<file path="config.mk">
export PLATFORM = asap7
export DESIGN_NAME = key_tone_scheduler
export DESIGN_NICKNAME = d
export VERILOG_FILES = /design/src/rtl/key_tone_scheduler.sv
export SDC_FILE = /design/constraint.sdc
export NUM_CORES = 1
export LEC_CHECK = 0
export ABC_AREA = 0
export BUFFER_PORTS_ARGS = -buffer_cell BUFx4_ASAP7_75t_R
export CAP_MARGIN = 15
export CORE_UTILIZATION = 44
export CORNER = TC
export DETAILED_ROUTE_END_ITERATION = 7
export GPL_TIMING_DRIVEN = 0
export PLACE_DENSITY_LB_ADDON = 0.1
export RECOVER_POWER = 100
export SETUP_SLACK_MARGIN = 50.0
export SLEW_MARGIN = 5
export SYNTH_ARGS = -nofsm -noshare
export SYNTH_HDL_FRONTEND = slang
export SYNTH_SLANG_ARGS = --single-unit
</file>
<file path="constraint.sdc">
# times in ps, capacitances in fF
create_clock -name clk -period 750 [get_ports clk]
set_input_delay 37.5 -clock clk [delete_from_list [all_inputs] [get_ports clk]]
set_output_delay 37.5 -clock clk [all_outputs]
set_load 2 [all_outputs]
</file>
<file path="src/rtl/key_tone_scheduler.sv">
// Shares one square-wave tone generator among debounced keys; the highest eligible key wins.
// Pitch changes and stop are applied only on generator toggle edges so the output never glitches.
module key_tone_scheduler #(
    parameter int unsigned C_CLK_FRQ    = 100_000_000,
    parameter int unsigned C_KEYS       = 8,
    parameter int unsigned C_DIV_W      = 24,
    parameter int unsigned C_HOLD_MS    = 5,
    parameter int unsigned C_RELEASE_MS = 50
) (
    input  logic                        clk,
    input  logic                        rstb,
    input  logic [C_KEYS-1:0]           key,
    input  logic [C_KEYS*C_DIV_W-1:0]   div_tbl,
    input  logic                        tone_edge,
    output logic                        gen_en,
    output logic [C_DIV_W-1:0]          gen_div,
    output logic                        gen_load,
    output logic [$clog2(C_KEYS)-1:0]   active_key
);

    localparam int unsigned KEY_W    = $clog2(C_KEYS);
    localparam int unsigned MS_CYC   = C_CLK_FRQ / 1000;
    localparam int unsigned HOLD_CYC = MS_CYC * C_HOLD_MS;
    localparam int unsigned REL_CYC  = MS_CYC * C_RELEASE_MS;
    localparam int unsigned HOLD_W   = $clog2(HOLD_CYC + 1);
    localparam int unsigned REL_W    = $clog2(REL_CYC + 1);

    typedef enum logic [2:0] {
        S_IDLE,
        S_PLAY,
        S_SWITCH,
        S_RELEASE,
        S_STOP
    } state_t;

    state_t              state;
    logic [C_KEYS-1:0]   sync1;
    logic [C_KEYS-1:0]   sync2;
    logic [C_KEYS-1:0]   deb;
    logic [HOLD_W-1:0]   hold_cnt [C_KEYS];
    logic [REL_W-1:0]    rel_cnt;

    logic                win_vld;
    logic [KEY_W-1:0]    win_key;
    logic [C_DIV_W-1:0]  win_div;
    logic                load_ok;

    // Synchronize each key, then accept a new level only after it has been stable for the hold time
    always_ff @(posedge clk or negedge rstb) begin
        if (!rstb) begin
            sync1 <= '0;
            sync2 <= '0;
            deb   <= '0;
            for (int i = 0; i < C_KEYS; i++) hold_cnt[i] <= '0;
        end else begin
            sync1 <= key;
            sync2 <= sync1;
            for (int i = 0; i < C_KEYS; i++) begin
                if (sync2[i] == deb[i]) begin
                    hold_cnt[i] <= '0;
                end else if (hold_cnt[i] == HOLD_W'(HOLD_CYC - 1)) begin
                    deb[i]      <= sync2[i];
                    hold_cnt[i] <= '0;
                end else begin
                    hold_cnt[i] <= hold_cnt[i] + HOLD_W'(1);
                end
            end
        end
    end

    // Highest debounced key with a non-zero half-period wins
    always_comb begin
        win_vld = 1'b0;
        win_key = '0;
        win_div = '0;
        for (int i = 0; i < C_KEYS; i++) begin
            if (deb[i] && (div_tbl[i*C_DIV_W +: C_DIV_W] != '0)) begin
                win_vld = 1'b1;
                win_key = KEY_W'(i);
                win_div = div_tbl[i*C_DIV_W +: C_DIV_W];
            end
        end
    end

    // A load directly after another load is deferred to the next toggle edge
    assign load_ok = tone_edge && !gen_load;

    always_ff @(posedge clk or negedge rstb) begin
        if (!rstb) begin
            state      <= S_IDLE;
            rel_cnt    <= '0;
            gen_en     <= 1'b0;
            gen_div    <= '0;
            gen_load   <= 1'b0;
            active_key <= '0;
        end else begin
            gen_load <= 1'b0;
            case (state)
                S_IDLE: begin
                    if (win_vld) begin
                        gen_div    <= win_div;
                        gen_load   <= 1'b1;
                        gen_en     <= 1'b1;
                        active_key <= win_key;
                        state      <= S_PLAY;
                    end
                end
                S_PLAY: begin
                    if (!win_vld) begin
                        rel_cnt <= '0;
                        state   <= S_RELEASE;
                    end else if (win_key != active_key) begin
                        if (load_ok) begin
                            gen_div    <= win_div;
                            gen_load   <= 1'b1;
                            active_key <= win_key;
                        end else begin
                            state <= S_SWITCH;
                        end
                    end
                end
                S_SWITCH: begin
                    if (!win_vld) begin
                        rel_cnt <= '0;
                        state   <= S_RELEASE;
                    end else if (win_key == active_key) begin
                        state <= S_PLAY;
                    end else if (load_ok) begin
                        gen_div    <= win_div;
                        gen_load   <= 1'b1;
                        active_key <= win_key;
                        state      <= S_PLAY;
                    end
                end
                S_RELEASE: begin
                    if (win_vld) begin
                        state <= (win_key == active_key) ? S_PLAY : S_SWITCH;
                    end else if (rel_cnt == REL_W'(REL_CYC - 1)) begin
                        state <= S_STOP;
                    end else begin
                        rel_cnt <= rel_cnt + REL_W'(1);
                    end
                end
                S_STOP: begin
                    if (win_vld) begin
                        state <= S_SWITCH;
                    end else if (tone_edge) begin
                        gen_en <= 1'b0;
                        state  <= S_IDLE;
                    end
                end
                default: state <= S_IDLE;
            endcase
        end
    end

endmodule

</file>
==> impl_metrics.csv, run 1 <==
group,metric,value,unit
outcome,status,"finished, violations left",
outcome,violations_in_the_final_reports,"slew limit",
global_route,grt_usage,0.114,
die,io_pins,232,
synthesis,warnings_from_yosys,1,
clocking,post-cts-setup-buffer-count,0,
routing,drt_first_pass_iters,4,
cells_and_area,antenna-diode-count,0,
synthesis,post-synth-top-count-cell,"DFFASRHQNx1_ASAP7_75t_R",
setup_path,cp_data_required_time,831,ps
cells_and_area,final_core_util,0.565,
synthesis,synth_largest_type_area_fraction,0.448,
routing,drt-total-wl,5140,um
clocking,cts_hold_repair.buffers,75,
timing,hold_viol,0,
clocking,clockBufferDepth,3,
clocking,cts_max_level,1,
routing,post_drt_via_cell_ratio,7.44,
synthesis,yosys-top-cells-area,"DFFASRHQNx1_ASAP7_75t_R, NAND2x1_ASAP7_75t_R, AND3x1_ASAP7_75t_R",
setup_path,cp_max_stage_delay,76,ps
timing,max-slew-margin-rel,-0.0194,
die,die_h,23.1,um
setup_path,worst-setup-path-type,"register to register",
global_route,grt_pass1_wl,7700,um
setup_path,arrival_time_of_the_worst_setup_path,633,ps
die,die-area,533,sq um
synthesis,synth.top_cells.by_count,"DFFASRHQNx1_ASAP7_75t_R, NAND2x1_ASAP7_75t_R, AND3x1_ASAP7_75t_R",
global_route,grt_max_degree,63,
power,powerDensity,2470,nW/um^2
timing,max_slew.worst_pin.slew,326,ps
timing,fin_crit_sh,0.737,
routing,remaining_drc_errors,0,
cells_and_area,layout-drive-gt1-share,0.338,
cells_and_area,layout.nets,2127,
power,total_leakage_power,201,nW
clocking,cts_tree,"done",
setup_path,critical-path-top-delay-family,"simple AND/OR/NAND/NOR gates",
placed_design,place_congestion,0.594,
routing,drt_first_iter_violations,377,
power,ir_drop,1.21,mV
clocking,worst_skew_pair.late_latency,104,ps
synthesis,post_synthesis_cell_type_count,42,
placed_design,io_buffer_count,231,
timing,setup_viol_count_final,0,
synthesis,synth_cells,1345,
die,fp.dieW,23.1,um
setup_path,worst-path-buf-inv,4,
setup_path,path_cells,"INVx1 > OA31x2 > BUFx2 > OR4x1 > OR2x2 > BUFx2 > NAND2x1 > AOI221x1 > NOR2x1 > BUFx2 > OA21x2",
synthesis,asyncSetResetFlopFracSynth,1.00,
timing,clock-skew-final,8.59,ps
synthesis,synth.ff_latch_count,231,
worst_hold_path,timing.hold.worst.class,"input pin to register",
setup_path,critical_path.max_fanout,10,
synthesis,synth_ff_type,"DFFASRHQNx1_ASAP7_75t_R",
synthesis,syn-mean-instance-area,0.145,sq um
routing,antenna_violating_nets_post_route,0,
synthesis,synth.cell_area,195,sq um
routing,num_vias,15600,
timing,summed_negative_setup_slack_over_all_endpoints,0,ps
clocking,clk_pin_slew,16,ps
global_route,grt.overflow.total,0,
die,starting_density_of_the_core,0.448,
placed_design,dpl.hpwl,4110,um
global_route,grt_pass1_vias,14200,
cells_and_area,area_growth,26.3,%
die,floorplan.core_area,437,sq um
clocking,clock_sinks,231,
clocking,cts-root-buf,"BUFx4_ASAP7_75t_R",
timing,final_max_slew_viol_count,14,
synthesis,synth_sequential_area_ratio,0.448,
setup_path,critical-path-top-cell-by-count,"BUFx2_ASAP7_75t_R",
timing,max_freq,1.81,GHz
timing,post-route-min-period,552,ps
die,placementRows,77,
flow_run,timing.max_cap.violations,0,
clocking,cts_resized,0,
setup_path,cp_slowest_cell,"DFFASRHQNx1_ASAP7_75t_R",
clocking,cts_inserted_buffers,29,
timing,grt_setup_unrepaired,"no",
setup_path,timing.critical_path.to_type,"register",
routing,wl_per_cell,2.45,um
synthesis,netlist.top_cell.by_area,"DFFASRHQNx1_ASAP7_75t_R",
setup_path,cp-start-kind,"register",
[placed cells by master (no fill, tap or decap), types with 2 or more instances in the layout]
cell / Yosys / final
AO21x1_ASAP7_75t_R: 64 / 64
AOI221x1_ASAP7_75t_R: 16 / 16
OR3x1_ASAP7_75t_R: 91 / 91
NOR2x1_ASAP7_75t_R: 20 / 21
OA21x2_ASAP7_75t_R: 36 / 36
AOI21x1_ASAP7_75t_R: 18 / 18
AND2x2_ASAP7_75t_R: 54 / 54
AO211x2_ASAP7_75t_R: 3 / 3
OR4x1_ASAP7_75t_R: 52 / 52
INVx1_ASAP7_75t_R: 118 / 118
OA221x2_ASAP7_75t_R: 4 / 4
TIEHIx1_ASAP7_75t_R: 1 / 231
AOI211x1_ASAP7_75t_R: 3 / 3
AO222x2_ASAP7_75t_R: 5 / 5
AND3x1_ASAP7_75t_R: 152 / 152
BUFx8_ASAP7_75t_R: 0 / 35
OA22x2_ASAP7_75t_R: 4 / 4
XNOR2x2_ASAP7_75t_R: 5 / 5
AO31x2_ASAP7_75t_R: 4 / 4
XOR2x2_ASAP7_75t_R: 38 / 38
AO221x1_ASAP7_75t_R: 24 / 24
NAND2x1_ASAP7_75t_R: 153 / 154
OA31x2_ASAP7_75t_R: 9 / 9
OAI21x1_ASAP7_75t_R: 30 / 30
OR5x1_ASAP7_75t_R: 39 / 39
OA211x2_ASAP7_75t_R: 17 / 17
BUFx4_ASAP7_75t_R: 0 / 234
AOI22x1_ASAP7_75t_R: 13 / 13
BUFx3_ASAP7_75t_R: 3 / 3
BUFx2_ASAP7_75t_R: 37 / 136
AND4x1_ASAP7_75t_R: 17 / 17
OR2x2_ASAP7_75t_R: 66 / 66
NAND3x1_ASAP7_75t_R: 2 / 2
DFFASRHQNx1_ASAP7_75t_R: 231 / 231
AND5x1_ASAP7_75t_R: 5 / 5
[worst min-delay path, stage by stage]
cell	delay (ps)
BUFx4_ASAP7_75t_R	23
AOI221x1_ASAP7_75t_R	11
AO221x1_ASAP7_75t_R	23
OA211x2_ASAP7_75t_R	23
AOI21x1_ASAP7_75t_R	8
[sequential cells by signal (all words and copies together) (netlist names)]
register    count
hold_cnt      152
gen_en          1
state           3
gen_div        24
sync1           8
sync2           8
gen_load        1
active_key      3
deb             8
rel_cnt        23
[metal layers]
| layer | wire, um | vias to the layer above | global-route usage |
|---|---|---|---|
| M7 | 0 | - | 0 |
| M6 | 8 | 0 | 0.00175 |
| M5 | 260 | 7 | 0.0343 |
| M4 | 662 | 186 | 0.0494 |
| M3 | 2370 | 997 | 0.219 |
| M2 | 1840 | 8662 | 0.258 |
| M1 | - | 5739 | - |
[area by class of cell]
cell class	count	area, sq um
Buffer	44	3.25
Clock buffer	47	7.22
Clock inverter	1	0.0729
Fill cell	2349	190
Inverter	119	5.22
Multi-Input combinational cell	950	99.1
Sequential cell	231	87.6
Tap cell	154	4.49
Tie cell	231	10.1
Timing Repair Buffer	318	29.9
[power breakdown]
group          internal, mW  total (mW)  switching (mW)
sequential            0.219       0.224         0.00485
clock                 0.180       0.308           0.128
combinational        0.0402      0.0785          0.0381
[final timing paths]
check	endpoint	slack, ps	cells after the start	from
setup / recovery	gen_div[19]	198	11	deb[1]
setup reg to reg	gen_div[19]	198	11	deb[1]
hold / removal	gen_div[3]	9	5	div_tbl[99]
hold reg to reg	sync2[5]	39	1	sync1[5]
max in group asynchronous	gen_div[7]	309	8	rstb
min in group asynchronous	hold_cnt[115]	50	5	rstb
[stage by stage]
stage / cell area (sq um) / worst slack (ps) / total power [mW] / std cells / hold WS, ps
2_1_floorplan: 206 / 291 / 0.253 / 1575 / 16.3
3_3_place_gp: 234 / 216 / 0.299 / 1960 / 47.3
3_5_place_dp: 235 / 212 / 0.301 / 1963 / 47.6
4_1_cts: 248 / 239 / 0.616 / 2086 / 0.164
5_1_grt: 247 / 175 / 0.632 / 2095 / 0.0146
6_report: 247 / 198 / 0.610 / 2095 / 8.66
[cell families (layout without fill, tap and decap cells)]
family | after synthesis | after routing | share of synthesized area
flip-flops | 231 | 231 | 0.448
other | 1 | 231 | 0.000224
buffers and inverters | 163 | 529 | 0.0445
AO/OA/AOI/OAI | 251 | 251 | 0.164
XOR/XNOR | 44 | 44 | 0.0362
AND/OR/NAND/NOR | 655 | 655 | 0.307
No activity file was read; power rests on OpenSTA's default activity.
==> run 2, diff against run 1 <==
==> constraint.sdc (replaced) <==
# times in ps, capacitances in fF
create_clock -name clk -period 450 [get_ports clk]
set_input_delay 22.5 -clock clk [delete_from_list [all_inputs] [get_ports clk]]
set_output_delay 22.5 -clock clk [all_outputs]
set_load 2 [all_outputs]
==> impl_metrics.csv, run 2 (same netlist as run 1, synthesis figures left out) <==
group,metric,value,unit
outcome,status,"finished, final reports clean",
placed_design,dpl.hpwl,4070,um
power,power.sequential.fraction,0.351,
placed_design,place_congestion,0.611,
timing,timing.final.ws_setup,31.4,ps
setup_path,cp_slowest_cell,"DFFASRHQNx1_ASAP7_75t_R",
power,powerDensity,4000,nW/um^2
power,total_leakage_power,231,nW
routing,drt_first_iter_violations,381,
routing,antenna_violating_nets_post_route,0,
clocking,clk_pin_slew,16,ps
die,io_pins,232,
cells_and_area,layout.cells.most_common_list,"BUFx2_ASAP7_75t_R, BUFx4_ASAP7_75t_R, DFFASRHQNx1_ASAP7_75t_R, TIEHIx1_ASAP7_75t_R, NAND2x1_ASAP7_75t_R",
clocking,cts_inserted_buffers,29,
cells_and_area,max_reg_flops,152,
setup_path,cp_data_required_time,529,ps
die,placementRows,77,
timing,hold-worst-slack,6.62,ps
global_route,grt_usage,0.119,
placed_design,io_buffer_count,231,
worst_hold_path,timing.hold.worst.class,"input pin to register",
cells_and_area,final_core_util,0.601,
setup_path,timing.critical_path.to_type,"register",
clocking,cts_max_level,1,
routing,remaining_drc_errors,0,
clocking,cts-root-buf,"BUFx4_ASAP7_75t_R",
setup_path,cp-startpoint,"deb[1]",
global_route,globalRoutem2Util,0.264,
timing,hold_viol,0,
global_route,grt_pass1_wl,8090,um
global_route,m4_usage_grt,0.0528,
placed_design,placed_area,235,sq um
clocking,cts_tree,"done",
die,starting_density_of_the_core,0.448,
setup_path,critical_path.max_fanout,6,
routing,detailroute.wirelength.m3,2560,um
placed_design,placement.setup.worst_slack,-49.6,ps
setup_path,arrival_time_of_the_worst_setup_path,498,ps
routing,wl_per_cell,2.37,um
routing,drt_first_pass_iters,5,
global_route,grt_max_degree,88,
power,share_comb_of_total_power,0.140,
timing,final_max_slew_viol_count,0,
cells_and_area,multiInputGateArea,99.2,sq um
global_route,groute.layer.m3.usage,0.235,
power,total_power,1.05,mW
routing,num_vias,16600,
worst_hold_path,hold_path_startpoint,"div_tbl[185]",
cells_and_area,layout.nets,2308,
cells_and_area,layout_commonest_cell,"BUFx2_ASAP7_75t_R",
die,die-area,533,sq um
die,floorplan.core_area,437,sq um
die,die_h,23.1,um
setup_path,critical-path-top-cell-by-count,"BUFx2_ASAP7_75t_R",
power,switchingPower,295,uW
timing,grt_setup_unrepaired,"yes",
cells_and_area,area_growth,34.2,%
timing,max_slew.worst_pin.slew,301,ps
setup_path,path_cells,"INVx2 > OA31x2 > BUFx6f > OR4x1 > OR2x2 > BUFx2 > NAND2x2 > AOI221x1 > BUFx3 > NOR2x1 > BUFx2 > OA21x2",
clocking,worst_skew_pair.late_latency,102,ps
power,ir_drop,2.25,mV
cells_and_area,antenna-diode-count,0,
setup_path,cp_max_stage_delay,65,ps
power,clockPowerShare,0.509,
flow_run,timing.max_cap.violations,0,
timing,fin_crit_sh,0.930,
cells_and_area,final_cell_area_excluding_filler_cells,262,sq um
routing,length_of_routed_wiring_on_m2,1880,um
cells_and_area,filler_cell_count,2291,
cells_and_area,layout-drive-gt1-share,0.398,
timing,post-route-min-period,419,ps
timing,max_freq,2.39,GHz
timing,setup_viol_count_final,0,
cells_and_area,top_register,"hold_cnt",
routing,detailroute.wirelength.m4,713,um
power,power_report.internal_total,754,uW
setup_path,cp-start-kind,"register",
timing,clock-skew-final,8.07,ps
routing,drt-total-wl,5410,um
clocking,clock_sinks,231,
clocking,clockBufferDepth,3,
power,swShare,0.281,
cells_and_area,layout_top_registers,"hold_cnt x152, gen_div x24, rel_cnt x23",
setup_path,rr_startpoint,"deb[1]",
cells_and_area,area.sequential,87.6,sq um
global_route,grt.overflow.total,0,
routing,post_drt_via_cell_ratio,7.29,
global_route,grt_pass1_vias,15100,
die,fp.dieW,23.1,um
global_route,grt-busiest-layer,"M2",
timing,max-slew-margin-rel,0.0609,
setup_path,worst-setup-path-type,"register to register",
-- run 2: cell count changes in the layout (fill, tap and decap cells not counted), sizes merged --
cell / previous run / this run
BUF: 409 / 592
INV: 120 / 121
-- run 2: timing repair --
action	CTS	global route
endpoints found under the setup margin	67	45
setup buffers	101	36
cloned	1	0
hold buffers	125	3
pin swaps	58	54
hold endpoints to repair	179	3
-- run 2: path summary, 6_finish.rpt --
path	to	slack, ps	depth (start not counted)
max reg2reg	gen_div[20]	31	12
min reg2reg	sync2[6]	46	1
max	gen_div[20]	31	12
min in group asynchronous	hold_cnt[114]	59	6
max in group asynchronous	gen_div[18]	83	8
min	gen_div[17]	7	6
-- run 2: power groups by stage --
stage	Clock (mW)	Combinational (mW)	Sequential, mW
finish	0.535	0.147	0.368
global placement	0	0.116	0.381
floorplan	0	0.0417	0.380
CTS	0.541	0.146	0.368
detailed placement	0	0.119	0.381
global route	0.563	0.154	0.368
-- run 2: stage by stage --
step | cells | setup TNS, ps
detailed placement | 1962 | -1335
global route | 2279 | 0
floorplan | 1575 | 0
global placement | 1960 | -1335
CTS | 2240 | 0
finish | 2279 | 0
-- run 2: worst max-delay path, delay by kind of cell (launching register included) --
kind / cells / cell delay (ps)
flops: 1 / 65
buf+inv: 5 / 116
simple gates: 4 / 136
compound gates: 3 / 73
-- run 2: cell type report --
type,instances,area share
clock buffers,49,0.0287
repair buffers,499,0.170
multi-input cells,950,0.378
inverters,119,0.0202
plain buffers,44,0.0134
well taps,154,0.0171
clock inverters,2,0.000556
tie cells,231,0.0385
flip-flops and latches,231,0.334
-- run 2: metal layers --
layer | vias up | part of all wire
M5 | 8 | 0.047
M2 | 9206 | 0.35
M4 | 177 | 0.13
M3 | 1115 | 0.47
M6 | 4 | 0.00074
M1 | 6104 | -
M7 | - | 0.00074
==> run 3, diff against run 2 <==
==> constraint.sdc (replaced) <==
# times in ps, capacitances in fF
create_clock -name clk -period 540 [get_ports clk]
set_input_delay 27 -clock clk [delete_from_list [all_inputs] [get_ports clk]]
set_output_delay 27 -clock clk [all_outputs]
set_load 2 [all_outputs]
==> impl_metrics.csv, run 3 (same netlist as run 1, synthesis figures left out) <==
group,metric,value,unit
routing,drt_first_pass_iters,4,
power,swShare,0.280,
timing,setup_viol_count_final,0,
timing,fin_crit_sh,0.913,
die,starting_density_of_the_core,0.448,
clocking,clk_pin_slew,15,ps
worst_hold_path,timing.hold.worst.class,"input pin to register",
setup_path,cp_data_required_time,633,ps
timing,final_max_slew_viol_count,10,
timing,hold_viol,0,
routing,drt_first_iter_violations,335,
outcome,status,"finished, violations left",
cells_and_area,final_core_util,0.576,
setup_path,timing.reg2reg.setup_slack,47,ps
global_route,grt.overflow.total,0,
flow_run,timing.max_cap.violations,0,
setup_path,critical_path.max_fanout,10,
die,die-area,533,sq um
power,share_comb_of_total_power,0.135,
setup_path,path_cells,"INVx1 > OA31x2 > BUFx2 > OR4x1 > OR2x2 > BUFx2 > NAND2x2 > AOI221x1 > BUFx2 > NOR2x2 > BUFx2 > AOI21x1",
cells_and_area,layout.cells.most_common_list,"BUFx4_ASAP7_75t_R, DFFASRHQNx1_ASAP7_75t_R, TIEHIx1_ASAP7_75t_R",
clocking,clock_sinks,231,
cells_and_area,multiInputGateArea,99.2,sq um
placed_design,dpl.hpwl,4110,um
timing,clock-skew-final,8.82,ps
die,placementRows,77,
clocking,cts_max_level,1,
power,ir_drop,1.69,mV
setup_path,cp_max_stage_delay,76,ps
clocking,clockBufferDepth,3,
die,die_h,23.1,um
power,total_leakage_power,208,nW
cells_and_area,filler_cell_count,2334,
routing,remaining_drc_errors,0,
clocking,worst_skew_pair.late_latency,104,ps
setup_path,worst-setup-path-type,"register to register",
power,switchingPower,239,uW
timing,max-slew-margin-rel,-0.00732,
cells_and_area,layout_top_registers,"hold_cnt x152, gen_div x24, rel_cnt x23",
clocking,cts-root-buf,"BUFx4_ASAP7_75t_R",
routing,num_vias,15800,
die,floorplan.core_area,437,sq um
power,powerDensity,3390,nW/um^2
die,fp.dieW,23.1,um
power,power.sequential.fraction,0.364,
global_route,grt_pass1_vias,14300,
cells_and_area,layout.nets,2180,
global_route,grt_max_degree,63,
timing,summed_negative_setup_slack_over_all_endpoints,0,ps
timing,post-route-min-period,493,ps
setup_path,cp-start-kind,"register",
routing,antenna_violating_nets_post_route,0,
routing,drt-total-wl,5190,um
setup_path,timing.critical_path.to_type,"register",
cells_and_area,area_growth,28.7,%
global_route,grt_pass1_wl,7770,um
timing,grt_setup_unrepaired,"no",
cells_and_area,max_reg_flops,152,
global_route,grt_usage,0.114,
outcome,violations_in_the_final_reports,"slew limit",
timing,hold-worst-slack,5.50,ps
routing,wl_per_cell,2.42,um
cells_and_area,layout_commonest_cell,"BUFx4_ASAP7_75t_R",
placed_design,place_congestion,0.594,
setup_path,cp_slowest_cell,"DFFASRHQNx1_ASAP7_75t_R",
clocking,cts_inserted_buffers,29,
timing,max_slew.worst_pin.slew,322,ps
routing,post_drt_via_cell_ratio,7.34,
clocking,cts_tree,"done",
cells_and_area,layout-drive-gt1-share,0.358,
power,power_report.internal_total,614,uW
cells_and_area,area.sequential,87.6,sq um
timing,max_freq,2.03,GHz
power,clockPowerShare,0.502,
cells_and_area,top_register,"hold_cnt",
cells_and_area,antenna-diode-count,0,
placed_design,io_buffer_count,231,
setup_path,critical-path-top-cell-by-count,"BUFx2_ASAP7_75t_R",
die,io_pins,232,
setup_path,arrival_time_of_the_worst_setup_path,586,ps
run 3: area by class of cell:
| class | count | share of cell area |
|---|---|---|
| flip-flops and latches | 231 | 0.348 |
| clock inverters | 1 | 0.000290 |
| multi-input cells | 950 | 0.394 |
| plain buffers | 44 | 0.0135 |
| clock buffers | 47 | 0.0287 |
| well taps | 154 | 0.0178 |
| repair buffers | 371 | 0.136 |
| tie cells | 231 | 0.0402 |
| inverters | 119 | 0.0207 |
run 3: path summary, 6_finish.rpt:
check                           cells after the start          from       endpoint
min in group asynchronous                           6          rstb  hold_cnt[115]
worst max-delay path                               12        deb[1]    gen_div[15]
max in group asynchronous                           9          rstb     gen_div[7]
worst min register to register                      1      sync1[5]       sync2[5]
worst max register to register                     12        deb[1]    gen_div[15]
worst min-delay path                                4  div_tbl[152]     gen_div[8]
run 3: critical path, delay by kind of cell, from the launching register on:
kind	cells	cell delay [ps]
AOI/OAI and AO/OA	3	72
and+or+nand+nor	4	140
buffers and inverters	5	186
DFF	1	76
run 3: per-stage QoR:
| stage | total power, mW | setup slack, ps | area (sq um) | std cells |
|---|---|---|---|---|
| 3_5_place_dp | 0.419 | 12.6 | 235 | 1963 |
| 3_3_place_gp | 0.415 | 16.0 | 234 | 1960 |
| 6_report | 0.853 | 47.2 | 252 | 2148 |
| 5_1_grt | 0.884 | 25.3 | 252 | 2148 |
| 2_1_floorplan | 0.352 | 80.9 | 206 | 1575 |
| 4_1_cts | 0.859 | 50.7 | 251 | 2123 |
run 3: power groups by stage:
stage                     Combinational (mW)  Clock (mW)  Sequential (mW)
after floorplan                       0.0348           0            0.317
after global placement                0.0973           0            0.318
after detailed placement               0.101           0            0.318
after CTS                              0.113       0.435            0.310
after global routing                   0.120       0.453            0.310
final                                  0.115       0.428            0.310
run 3: what timing repair did:
action                                  in CTS  in global routing
hold buffers                               110                 11
pin swaps                                    0                  6
endpoints found under the setup margin      26                 35
setup buffers                                2                 14
hold endpoints to repair                   150                 10
run 3: routing by layer:
layer	GRT usage	share of wire	wire [um]
M4	0.0494	0.13	674
M2	0.259	0.35	1840
M5	0.0338	0.052	268
M3	0.221	0.46	2390
M7	0	0	0
M6	0.00175	0.0027	14
